### config.mk
export PLATFORM = asap7
export DESIGN_NAME = instr_fetch
export DESIGN_NICKNAME = d
export VERILOG_FILES = /design/src/rtl/cpu_pkg.sv /design/src/rtl/fetch_fifo.sv /design/src/rtl/instr_fetch.sv
export SDC_FILE = /design/constraint.sdc
export NUM_CORES = 1
export LEC_CHECK = 0
export BUFFER_PORTS_ARGS = -buffer_cell BUFx2_ASAP7_75t_R
export CORE_ASPECT_RATIO = 0.5
export CORE_MARGIN = 1
export CORE_UTILIZATION = 61
export CORNER = BC
export DETAILED_ROUTE_END_ITERATION = 16
export PLACE_DENSITY_LB_ADDON = 0.12
export SYNTH_ARGS = -nofsm -noshare
export SYNTH_HDL_FRONTEND = slang
export SYNTH_SLANG_ARGS = --single-unit
### constraint.sdc
# times in ps, capacitances in fF
create_clock -name clk -period 700 [get_ports clk]
set_clock_uncertainty 5 [all_clocks]
set_input_delay 105 -clock clk [delete_from_list [all_inputs] [get_ports clk]]
set_output_delay 105 -clock clk [all_outputs]
set_load 1 [all_outputs]
### src/rtl/cpu_pkg.sv
// Shared CPU-wide constants and the instruction-fetch state encoding.
package cpu_pkg;
  localparam int XLEN    = 32;
  localparam int INSTR_W = 32;
  localparam int PC_STEP = 4;

  typedef enum logic {FETCH, FLUSH} fetch_state_e;
endpackage

### src/rtl/fetch_fifo.sv
// Synchronous FIFO holding {pc, instruction} entries; flush empties it in one cycle.
module fetch_fifo #(
  parameter int W     = 64,
  parameter int DEPTH = 2
) (
  input  logic                   clk,
  input  logic                   rst,
  input  logic                   push,
  input  logic [W-1:0]           wdata,
  input  logic                   pop,
  input  logic                   flush,
  output logic [W-1:0]           rdata,
  output logic [$clog2(DEPTH):0] count,
  output logic                   empty
);
  localparam int AW = $clog2(DEPTH);

  logic [W-1:0]  mem [DEPTH];
  logic [AW-1:0] wp, rp;

  assign rdata = mem[rp];
  assign empty = (count == '0);

  always_ff @(posedge clk) begin
    if (push && !flush) mem[wp] <= wdata;
  end

  // Flush outranks push and pop so a redirect never lets a stale word survive.
  always_ff @(posedge clk) begin
    if (rst || flush) begin
      wp    <= '0;
      rp    <= '0;
      count <= '0;
    end else begin
      if (push) wp <= wp + AW'(1);
      if (pop)  rp <= rp + AW'(1);
      count <= count + {{AW{1'b0}}, push} - {{AW{1'b0}}, pop};
    end
  end
endmodule

### src/rtl/instr_fetch.sv
// Instruction fetch: credit-limited in-order reads, redirect flush with drop counting,
// and a small buffer presenting {instruction, pc} to the core.
module instr_fetch
  import cpu_pkg::*;
#(
  parameter int                ADDR_W   = XLEN,
  parameter int                DATA_W   = INSTR_W,
  parameter int                DEPTH    = 2,
  parameter logic [ADDR_W-1:0] RESET_PC = '0
) (
  input  logic              clk,
  input  logic              rst,
  output logic              mem_req_valid,
  input  logic              mem_req_ready,
  output logic [ADDR_W-1:0] mem_req_addr,
  input  logic              mem_rsp_valid,
  input  logic [DATA_W-1:0] mem_rsp_data,
  input  logic              redirect,
  input  logic [ADDR_W-1:0] redirect_pc,
  output logic              instr_valid,
  input  logic              instr_ready,
  output logic [DATA_W-1:0] instruction,
  output logic [ADDR_W-1:0] instr_pc
);
  localparam int                CW   = $clog2(DEPTH) + 1;
  localparam int                FW   = ADDR_W + DATA_W;
  localparam logic [ADDR_W-1:0] STEP = ADDR_W'(PC_STEP);

  fetch_state_e      state;
  logic [ADDR_W-1:0] fetch_pc, held_addr, rsp_pc, target;
  logic              held_vld, held_n, new_ok, accept, live_rsp, pop, empty;
  logic [CW-1:0]     outstanding, drop_cnt, count;
  logic [CW:0]       credit_sum, inflight_n;
  logic [FW-1:0]     head;

  assign target   = {redirect_pc[ADDR_W-1:2], 2'b00};
  assign live_rsp = mem_rsp_valid && (drop_cnt == '0);
  assign pop      = instr_valid && instr_ready && !redirect;

  // A same-cycle pop frees its slot, which keeps one fetch per cycle at DEPTH=2.
  assign credit_sum = {1'b0, count} + {1'b0, outstanding} - {{CW{1'b0}}, pop};
  assign new_ok     = !rst && (state == FETCH) && !held_vld && !redirect &&
                      (credit_sum < (CW+1)'(DEPTH));

  assign mem_req_valid = !rst && (held_vld || new_ok);
  assign mem_req_addr  = held_vld ? held_addr : fetch_pc;
  assign accept        = mem_req_valid && mem_req_ready;
  assign held_n        = mem_req_valid && !mem_req_ready;

  // Reads still owed by memory after this cycle, live or to-be-dropped.
  assign inflight_n = {1'b0, outstanding} + {1'b0, drop_cnt} +
                      {{CW{1'b0}}, accept} - {{CW{1'b0}}, mem_rsp_valid};

  fetch_fifo #(.W(FW), .DEPTH(DEPTH)) u_fifo (
    .clk   (clk),
    .rst   (rst),
    .push  (live_rsp),
    .wdata ({rsp_pc, mem_rsp_data}),
    .pop   (pop),
    .flush (redirect),
    .rdata (head),
    .count (count),
    .empty (empty)
  );

  assign instr_valid = !empty;
  assign instruction = instr_valid ? head[DATA_W-1:0]  : '0;
  assign instr_pc    = instr_valid ? head[FW-1:DATA_W] : '0;

  always_ff @(posedge clk) begin
    if (rst) begin
      state       <= FETCH;
      fetch_pc    <= RESET_PC;
      held_vld    <= 1'b0;
      held_addr   <= '0;
      rsp_pc      <= '0;
      outstanding <= '0;
      drop_cnt    <= '0;
    end else begin
      held_vld <= held_n;
      if (held_n) held_addr <= mem_req_addr;

      // rsp_pc tracks the pc of the oldest live read; live reads are always consecutive.
      if (accept && outstanding == CW'(live_rsp)) rsp_pc <= mem_req_addr;
      else if (live_rsp)                           rsp_pc <= rsp_pc + STEP;

      case (state)
        FETCH: begin
          if (redirect) begin
            fetch_pc    <= target;
            outstanding <= '0;
            drop_cnt    <= inflight_n[CW-1:0];
            if (inflight_n != '0 || held_n) state <= FLUSH;
          end else begin
            if (accept) fetch_pc <= fetch_pc + STEP;
            outstanding <= outstanding + CW'(accept) - CW'(live_rsp);
          end
        end
        FLUSH: begin
          if (redirect) fetch_pc <= target;
          drop_cnt <= inflight_n[CW-1:0];
          if (inflight_n == '0 && !held_n) state <= FETCH;
        end
        default: state <= FETCH;
      endcase
    end
  end
endmodule
==> run metrics, run 1 <==
routed vias/inst ~8; Peak VDD IR 5.24 mV; Worst Path Required 590 ps; Synth Instances about 1300; synth unique cells 35; Area after DPL ~180 um^2; initial DRC count 349; Fmax achieved roughly 2100 MHz; DIE HEIGHT 13.7 um; HP Class reg -> reg; # Max-Cap Violations 0; post-synthesis adder-cell area fraction 0.243%; Final Max Tran Viols 0; first-pass GRT wire length around 5400 um; Multi-input gate area about 88 um^2; routed wire length approximately 3400 um; final hold violations 0; Area growth, synth to finish 7.32%; M4 wire len ~330 um; complex-gate fraction of the synthesized area 26.4%; Critical Path Start Type register; CTS resizes 0; GP Congestion about 0.55; GRT Resource Usage Total 11.5%; core area 272 um^2; M3 wire length 1630 um; largest net degree at the start of global routing just over 90; Worst Tran Pin Value about 280 ps; critical path arrival ~360 ps; Simple-Gate Fraction of Synth Area 23.0%; critical path's slowest cell DFFHQNx3; Crit Path Max Fanout 91; Power Density roughly 10000 nW/um^2; H-Tree Level Count 1; WHS between 30 and 40 ps; num rows 43; Initial Utilization 61.7%; Setup TNS 0 ps; vias about 12000; synthesized area about 170 um^2; clk sinks ~230; drt wl/cell roughly 2.3 um; ANT nets after route 0; Root Driver BUFx8; Seq/Total Area, Yosys around 40%; die area 350 um^2; status completed; I/O Buffers ~170; hold path depth 1; XOR/XNOR Fraction of Synth Area under 10%; #FFs+latches synth about 230; Final WS setup 225 ps; Antenna Cells 0; hold_buf cts 0; DRC viols 0; crit-path cells BUFx3 > OA211x2 > BUFx2; Clock Tree Buf Depth 3; WL M2 roughly 1400 um; chip width 25.5 um; FF-to-FF setup slack between 200 and 300 ps; NumNets Final 1464; reg2reg path depth 6; TritonCTS buffer count 13; kind of critical path reg -> out; end-of-flow core utilization 66.3%; vias in the first global route 10868; Setup WS pre-CTS 247 ps; final setup fails 0; postcts setup bufs 0; Slew HR a little over an eighth; clock-pin slew on the worst setup and hold paths 21 ps; largest family of logic cells by synthesized area compound AO/OA/AOI/OAI gates; LEAKAGE approximately 120 nW; CP peak stage delay around 100 ps; Mapped Nets ~1400; Mapped Avg Cell Area roughly 0.13 um^2; hpwl dp 2320 um; register area between 60 and 70 um^2; I/O pin count 168; Skew-Pair Late Insertion Delay 63 ps; CTS tree done; first-pass detailed-route iteration total 4; RSZ-0062 raised after global routing no; Layout fillers roughly 1400; Crit. End Element output pin; Synthesis Warnings 1; cell area after layout roughly 180 um^2; Final min period approximately 470 ps; total congestion overflow 0; Final period util 67.8%; share of cells above drive strength 1 roughly two fifths
[kinds of logic after synthesis]
group           Yosys count
buf+inv                 208
fa+ha+maj                 2
simple gates            430
compound gates          408
xor+xnor                 27
flops                   233
[cell type report]
cell class                      instances  area share (%)
Inverter                              104            2.53
Multi-Input combinational cell        867            48.7
Clock buffer                           20            2.49
Sequential cell                       233            37.7
Clock inverter                          1           0.121
Timing Repair Buffer                  173            7.06
Tap cell                               86            1.39
[synthesized netlist by cell type]
master	n	area share, %
AND2x2	116	6.0
AND3x1	26	1.4
AND4x1	2	0.12
AO21x1	95	4.9
AO221x1	4	0.35
AO22x1	10	0.78
AO22x2	2	0.17
AO32x1	14	0.97
AO33x2	1	0.087
AOI211x1	3	0.31
AOI21x1	61	4.2
AOI221x1	1	0.12
BUFx2	102	4.4
BUFx6f	2	0.17
DFFHQNx1	233	40
FAx1	2	0.24
INVx1	103	2.7
INVx2	1	0.035
NAND2x1	152	7.9
NAND3x1	3	0.29
NOR2x1	57	3.0
NOR3x1	2	0.19
OA211x2	102	7.1
OA21x2	86	5.2
OA31x2	2	0.26
OAI21x1	27	1.9
OR2x2	9	0.47
OR2x4	1	0.069
OR3x1	34	1.8
OR3x2	3	0.18
OR3x4	1	0.078
OR4x1	13	0.79
OR5x1	11	0.76
XNOR2x2	14	1.3
XOR2x2	13	1.2
[registers in the layout, indices dropped and copies added, names as in the netlist, named ones only]
signal,cells
u_fifo.mem,128
held_addr,32
rsp_pc,32
fetch_pc,30
drop_cnt,2
outstanding,2
u_fifo.count,2
held_vld,1
state,1
u_fifo.rp,1
u_fifo.wp,1
[routing by layer]
| metal | track usage (%) | vias to the layer above | share of wire (%) |
|---|---|---|---|
| M2 | 28.4 | 6455 | 40 |
| M7 | 0 | - | 0 |
| M1 | - | 4584 | - |
| M6 | 0 | 0 | 0 |
| M3 | 22.9 | 702 | 48 |
| M4 | 2.87 | 130 | 9.6 |
| M5 | 1.83 | 0 | 2.6 |
[worst max-delay path: cells and delay by family, from the launching register on]
family                 cells  cell delay (ps)
AOI/OAI and AO/OA          1               40
buffers and inverters      2               85
DFF                        1              102
[cells in the final DEF, fill, tap and decap left out, drive strengths merged]
| master | count |
|---|---|
| NAND3 | 3 |
| AO32 | 14 |
| NOR2 | 57 |
| OAI21 | 27 |
| AND4 | 2 |
| OR5 | 11 |
| BUF | 193 |
| NOR3 | 2 |
| OA21 | 86 |
| OA211 | 102 |
| AO33 | 1 |
| XOR2 | 13 |
| DFFHQN | 233 |
| AND3 | 26 |
| AOI221 | 1 |
| OR2 | 10 |
| OA31 | 2 |
| OR4 | 13 |
| FA | 2 |
| AO22 | 12 |
| AND2 | 116 |
| AOI211 | 3 |
| AO221 | 4 |
| NAND2 | 152 |
| AO21 | 95 |
| XNOR2 | 14 |
| OR3 | 38 |
| AOI21 | 61 |
| INV | 105 |
[report_power, final]
group	internal [mW]	total [mW]	switching (mW)
clock network	0.177	0.352	0.175
logic	0.287	0.520	0.233
registers	0.806	0.924	0.117
total	1.27	1.80	0.526
[path summary, 6_finish.rpt]
check,startpoint,to
max,register,instr_pc[4]
max reg2reg,held_vld,rsp_pc[17]
min,u_fifo.mem[0][63],u_fifo.mem[0][63]
min reg2reg,u_fifo.mem[0][63],u_fifo.mem[0][63]
[per-stage QoR]
step	total power, mW	instances
3_3_place_gp	1.45	1463
2_1_floorplan	1.37	1308
4_1_cts	1.80	1484
6_report	1.80	1484
5_1_grt	1.85	1484
3_5_place_dp	1.46	1463
No activity file was read; power rests on OpenSTA's default activity.
==> inputs of run 2 (changes only) <==
--- a/config.mk
+++ b/config.mk
@@ -8,7 +8,7 @@
 export BUFFER_PORTS_ARGS = -buffer_cell BUFx2_ASAP7_75t_R
 export CORE_ASPECT_RATIO = 0.5
 export CORE_MARGIN = 1
-export CORE_UTILIZATION = 61
+export CORE_UTILIZATION = 59
 export CORNER = BC
 export DETAILED_ROUTE_END_ITERATION = 16
 export PLACE_DENSITY_LB_ADDON = 0.12
==> constraint.sdc (replaced) <==
# times in ps, capacitances in fF
create_clock -name clk -period 454 [get_ports clk]
set_clock_uncertainty 5 [all_clocks]
set_input_delay 68.1 -clock clk [delete_from_list [all_inputs] [get_ports clk]]
set_output_delay 68.1 -clock clk [all_outputs]
set_load 1 [all_outputs]
==> run metrics, run 2 (synthesized netlist as in run 1, its figures left out) <==
crit-path most repeated cell BUFx3; clk sinks 233 (unchanged); GRT Resource Usage Total 11.1% (was 11.5%); RSZ-0062 raised after global routing no (unchanged); LEAKAGE 118 nW (was 117 nW); Net Sw Frac 29.5% (was 29.3%); number of flip-flops in the largest register 128 (unchanged); largest net degree at the start of global routing 77 (was 92); die area 360 um^2 (was 350 um^2); Worst Path Required 381 ps (was 590 ps); I/O Buffers 165 (unchanged); core area 276 um^2 (was 272 um^2); routed vias/inst 7.99 (was 8.00); Setup TNS 0 ps (unchanged); DRC viols 0 (unchanged); num rows 43 (unchanged); Layout fillers 1448 (was 1406); share of cells above drive strength 1 39.8% (was 39.3%); kind of critical path reg -> out (unchanged); drt wl/cell 2.30 um (about the same); end-of-flow core utilization 65.7% (was 66.3%); most frequent cells in the layout 232 x DFFHQNx1, 168 x BUFx2, 152 x NAND2x1, 116 x AND2x2, 103 x INVx1 (was 232 x DFFHQNx1, 169 x BUFx2, 152 x NAND2x1, 116 x AND2x2, 103 x INVx1); sequential share of power 51.4% (about the same); Final min period ~370 ps; Root Driver BUFx8 (unchanged); Critical Path Start Type register (unchanged); hold_buf cts 0 (unchanged); hpwl dp 2380 um (was 2320 um); Antenna Cells 0 (unchanged); most flop-heavy register u_fifo.mem (unchanged); routed wire length 3450 um (was 3410 um); final setup fails 0 (unchanged); clock-pin slew on the worst setup and hold paths 15 ps (was 21 ps); Worst Tran Pin Value 192 ps (was 276 ps); vias 11953 (was 11871); biggest regs u_fifo.mem x128, held_addr x32, rsp_pc x32 (unchanged); HP Class in -> reg (was reg -> reg); first-pass detailed-route iteration total 4 (unchanged); total congestion overflow 0 (unchanged); H-Tree Level Count 1 (unchanged); CP peak stage delay 50 ps (was 102 ps); Skew-Pair Late Insertion Delay 62 ps (was 63 ps); chip width 25.9 um (was 25.5 um); Crit Path Max Fanout 36 (was 91); sw power 0.814 mW (was 0.526 mW); Fmax achieved 2700 MHz; Final period util 81.5%; DIE HEIGHT 13.9 um (was 13.7 um); ANT nets after route 0 (unchanged); status completed (unchanged); I/O pin count 168 (unchanged); critical path's slowest cell BUFx3 (was DFFHQNx3); GP Congestion 0.560 (was 0.553); Crit path buffers/inverters 4 (was 2); Final Max Tran Viols 0 (unchanged); TritonCTS buffer count 13 (unchanged); Crit. End Element output pin (unchanged); vias in the first global route 10775 (was 10868); critical path arrival 297 ps (was 365 ps); Clock Power Share 19.7% (was 19.6%); # Max-Cap Violations 0 (unchanged); initial DRC count 385 (was 349); Area growth, synth to finish 8.19% (was 7.32%); Combinational Power Share 28.8% (was 29.0%); Peak VDD IR 7.69 mV (was 5.24 mV); Clock Tree Buf Depth 3 (unchanged); final hold violations 0 (unchanged); Int Pwr 1.95 mW (was 1.27 mW); Top Family by Delay on Critical Path buffers and inverters (was flip-flops); first-pass GRT wire length 5330 um (was 5400 um); postcts setup bufs 0 (unchanged); Initial Utilization 60.8% (was 61.7%); Power Density 15200 nW/um^2 (was 9960 nW/um^2); crit-path cells BUFx3 > INVx1 > BUFx3 > NAND2x1 > OA21x2 > BUFx2 (was BUFx3 > OA211x2 > BUFx2); CTS resizes 0 (unchanged); CTS tree done (unchanged); most common cell after layout, fill and taps aside DFFHQNx1 (unchanged); NumNets Final 1476 (was 1464); Slew HR 40.1% (was 13.6%)
[run 2: metal layers]
layer | GRT usage [%] | share of wire, % | vias to the layer above | wire length (um)
M5 | 2.12 | 3.2 | 0 | 111
M4 | 2.44 | 9.0 | 131 | 310
M7 | 0 | 0 | - | 0
M2 | 27.5 | 41 | 6455 | 1400
M3 | 22.2 | 47 | 759 | 1620
M6 | 0 | 0 | 0 | 0
M1 | - | - | 4608 | -
[run 2: per-stage QoR]
| step | total power [mW] | hold slack (ps) | instances | area, um^2 | setup WS [ps] |
|---|---|---|---|---|---|
| 5_1_grt | 2.84 | 11.6 | 1496 | 182 | 74.8 |
| 6_report | 2.76 | 14.5 | 1496 | 182 | 83.9 |
| 3_5_place_dp | 2.24 | 32.6 | 1475 | 177 | 110 |
| 2_1_floorplan | 2.12 | 31.5 | 1308 | 168 | 154 |
| 3_3_place_gp | 2.22 | 32.3 | 1475 | 177 | 112 |
| 4_1_cts | 2.77 | 13.5 | 1496 | 182 | 86.5 |
[run 2: cell type report]
cell class / count / area, um^2 / area share [%]
multi-input combinational: 867 / 87.8 / 48.3
clock inverter: 2 / 0.481 / 0.265
inverter: 104 / 4.56 / 2.51
sequential: 233 / 68.0 / 37.4
tap: 86 / 2.51 / 1.38
timing repair buffer: 185 / 14.0 / 7.71
clock buffer: 19 / 4.42 / 2.43
[run 2: power groups by stage]
stage / Combinational [mW] / Sequential (mW) / Clock, mW
after floorplan: 0.692 / 1.43 / 0
after global placement: 0.778 / 1.45 / 0
after detailed placement: 0.792 / 1.45 / 0
after CTS: 0.797 / 1.42 / 0.548
after global routing: 0.838 / 1.43 / 0.568
final: 0.797 / 1.42 / 0.545
[run 2: path summary, 6_finish.rpt]
| check | start | endpoint | slack (ps) | cells past startpoint |
|---|---|---|---|---|
| max | held_vld | mem_req_addr[2] | 84 | 6 |
| min | mem_rsp_data[4] | u_fifo.mem[0][4] | 15 | 2 |
| max reg2reg | drop_cnt[1] | rsp_pc[27] | 135 | 7 |
| min reg2reg | u_fifo.mem[0][62] | u_fifo.mem[0][62] | 33 | 1 |
==> inputs of run 3 (changes only) <==
==> constraint.sdc (replaced) <==
# times in ps, capacitances in fF
create_clock -name clk -period 372 [get_ports clk]
set_clock_uncertainty 5 [all_clocks]
set_input_delay 55.8 -clock clk [delete_from_list [all_inputs] [get_ports clk]]
set_output_delay 55.8 -clock clk [all_outputs]
set_load 1 [all_outputs]
==> run metrics, run 3 (synthesized netlist as in run 1, its figures left out) <==
die area 360 um^2 (unchanged); postcts setup bufs 0 (unchanged); Worst Path Required 311 ps (was 381 ps); num rows 43 (unchanged); NumNets Final 1512 (was 1476); hpwl dp 2400 um (was 2380 um); Slew HR 56.7% (was 40.1%); status completed (unchanged); vias 12059 (was 11953); Skew-Pair Late Insertion Delay 65 ps (was 62 ps); DRC viols 0 (unchanged); Crit. End Element output pin (unchanged); routed vias/inst 7.87 (was 7.99); GP Congestion 0.573 (was 0.560); ANT nets after route 0 (unchanged); largest net degree at the start of global routing 71 (was 77); chip width 25.9 um (unchanged); I/O pin count 168 (unchanged); first-pass GRT wire length 5350 um (was 5330 um); hold path depth 2 (unchanged); kind of critical path reg -> out (unchanged); I/O Buffers 165 (unchanged); HP Class in -> reg (unchanged); most flop-heavy register u_fifo.mem (unchanged); initial DRC count 291 (was 385); CP peak stage delay 53 ps (was 50 ps); routed wire length 3460 um (was 3450 um); LEAKAGE 122 nW (was 118 nW); Clock Tree Buf Depth 3 (unchanged); Peak VDD IR 9.99 mV (was 7.69 mV); Min-Delay Startpoint mem_rsp_data[13] (was mem_rsp_data[4]); final setup fails 0 (unchanged); Worst Tran Pin Value 139 ps (was 192 ps); cell area after layout 186 um^2 (was 182 um^2); CTS tree done (unchanged); Critical Path Start Type register (unchanged); DIE HEIGHT 13.9 um (unchanged); Area growth, synth to finish 10.6% (was 8.19%); critical path arrival 268 ps (was 297 ps); Initial Utilization 60.8% (unchanged); number of flip-flops in the largest register 128 (unchanged); first-pass detailed-route iteration total 4 (unchanged); Area after DPL 177 um^2 (about the same); H-Tree Level Count 1 (unchanged); critical path's slowest cell BUFx3 (unchanged); crit-path cells INVx1 > BUFx3 > NAND2x1 > OA21x2 > BUFx2 (was BUFx3 > INVx1 > BUFx3 > NAND2x1 > OA21x2 > BUFx2); Setup WS pre-CTS 63.5 ps (was 110 ps); reg2reg path depth 7 (unchanged); vias in the first global route 10881 (was 10775); RSZ-0062 raised after global routing no (unchanged); worst reg2reg startpoint rsp_pc[2] (was drop_cnt[1]); Placed Instances 1482 (was 1475); Fmax achieved approximately 3000 MHz; clock-pin slew on the worst setup and hold paths 16 ps (was 15 ps); biggest regs u_fifo.mem x128, held_addr x32, rsp_pc x32 (unchanged); Final WS setup 43.5 ps (was 83.9 ps); Setup TNS 0 ps (unchanged); share of cells above drive strength 1 41.3% (was 39.8%); clk sinks 233 (unchanged); Final Max Tran Viols 0 (unchanged); crit path from held_vld (unchanged); Crit path buffers/inverters 3 (was 4); Crit. path cell count 5 (was 6); # Max-Cap Violations 0 (unchanged); Final min period around 330 ps; Top Family by Delay on Critical Path buffers and inverters (unchanged); Antenna Cells 0 (unchanged); most common cell after layout, fill and taps aside DFFHQNx1 (unchanged); Root Driver BUFx8 (unchanged); drt wl/cell 2.25 um (was 2.30 um); GRT Resource Usage Total 11.2% (was 11.1%); Power Density 18900 nW/um^2 (was 15200 nW/um^2); final hold violations 0 (unchanged); core area 276 um^2 (unchanged); most frequent cells in the layout 232 x DFFHQNx1, 195 x BUFx2, 152 x NAND2x1, 116 x AND2x2, 103 x INVx1 (was 232 x DFFHQNx1, 168 x BUFx2, 152 x NAND2x1, 116 x AND2x2, 103 x INVx1); total congestion overflow 0 (unchanged); Layout fillers 1473 (was 1448); Crit Path Max Fanout 34 (was 36); Final period util a little under 90%; Cell Count, Final, Fillers Out 1533 (was 1496); TritonCTS buffer count 13 (unchanged)
run 3: changes by cell type in the layout (fill, tap and decap cells not counted):
cell / delta
BUFx2: +27
CKINVDCx16: +1
BUFx3: +7
INVx3: -1
INVx8: +1
BUFx24: +3
CKINVDCx14: -1
run 3: layout make-up:
type	instances	area [um^2]	area share, %
Timing Repair Buffer	221	16.7	9.01
Clock inverter	2	0.583	0.314
Tap cell	86	2.51	1.35
Sequential cell	233	68.0	36.6
Multi-Input combinational cell	867	87.8	47.3
Inverter	104	4.56	2.46
Clock buffer	20	5.58	3.01
run 3: path summary, 6_finish.rpt:
path | slack [ps] | endpoint
worst max-delay path | 44 | mem_req_addr[13]
worst min-delay path | 2 | u_fifo.mem[0][13]
worst max register to register | 62 | rsp_pc[27]
worst min register to register | 32 | u_fifo.mem[0][46]
run 3: repair_timing:
| action | in CTS | in global routing |
|---|---|---|
| hold endpoints to repair | 6 | 23 |
| resized for setup | 0 | 0 |
| hold buffers | 6 | 23 |
run 3: where the power goes:
| group | total (mW) | switching, mW | internal, mW |
|---|---|---|---|
| clock | 0.787 | 0.354 | 0.434 |
| combinational | 0.987 | 0.450 | 0.537 |
| sequential | 1.73 | 0.214 | 1.52 |
run 3: per-layer routing:
layer	track usage (%)	vias up	routed length, um
M1	-	4681	-
M7	0	-	0
M2	28.0	6570	1440
M4	2.51	129	305
M3	21.9	679	1620
M5	1.84	0	95
M6	0	0	0
run 3: metrics by stage:
step | total power [mW] | util, % | hold slack (ps)
floorplan | 2.59 | - | 31.5
global placement | 2.72 | 64.2 | 32.3
detailed placement | 2.74 | 64.2 | 32.6
CTS | 3.50 | 66.6 | 0.0573
global route | 3.60 | 67.2 | 0.00411
finish | 3.51 | 67.2 | 1.81
run 3: worst reg2reg max path, stage by stage (launching register included):
cell and delay, ps:
DFFHQNx1 56, OR4x1 38, OR4x1 46, OR5x1 57
OR3x2 35, OR3x1 23, XOR2x2 25, AO22x2 15
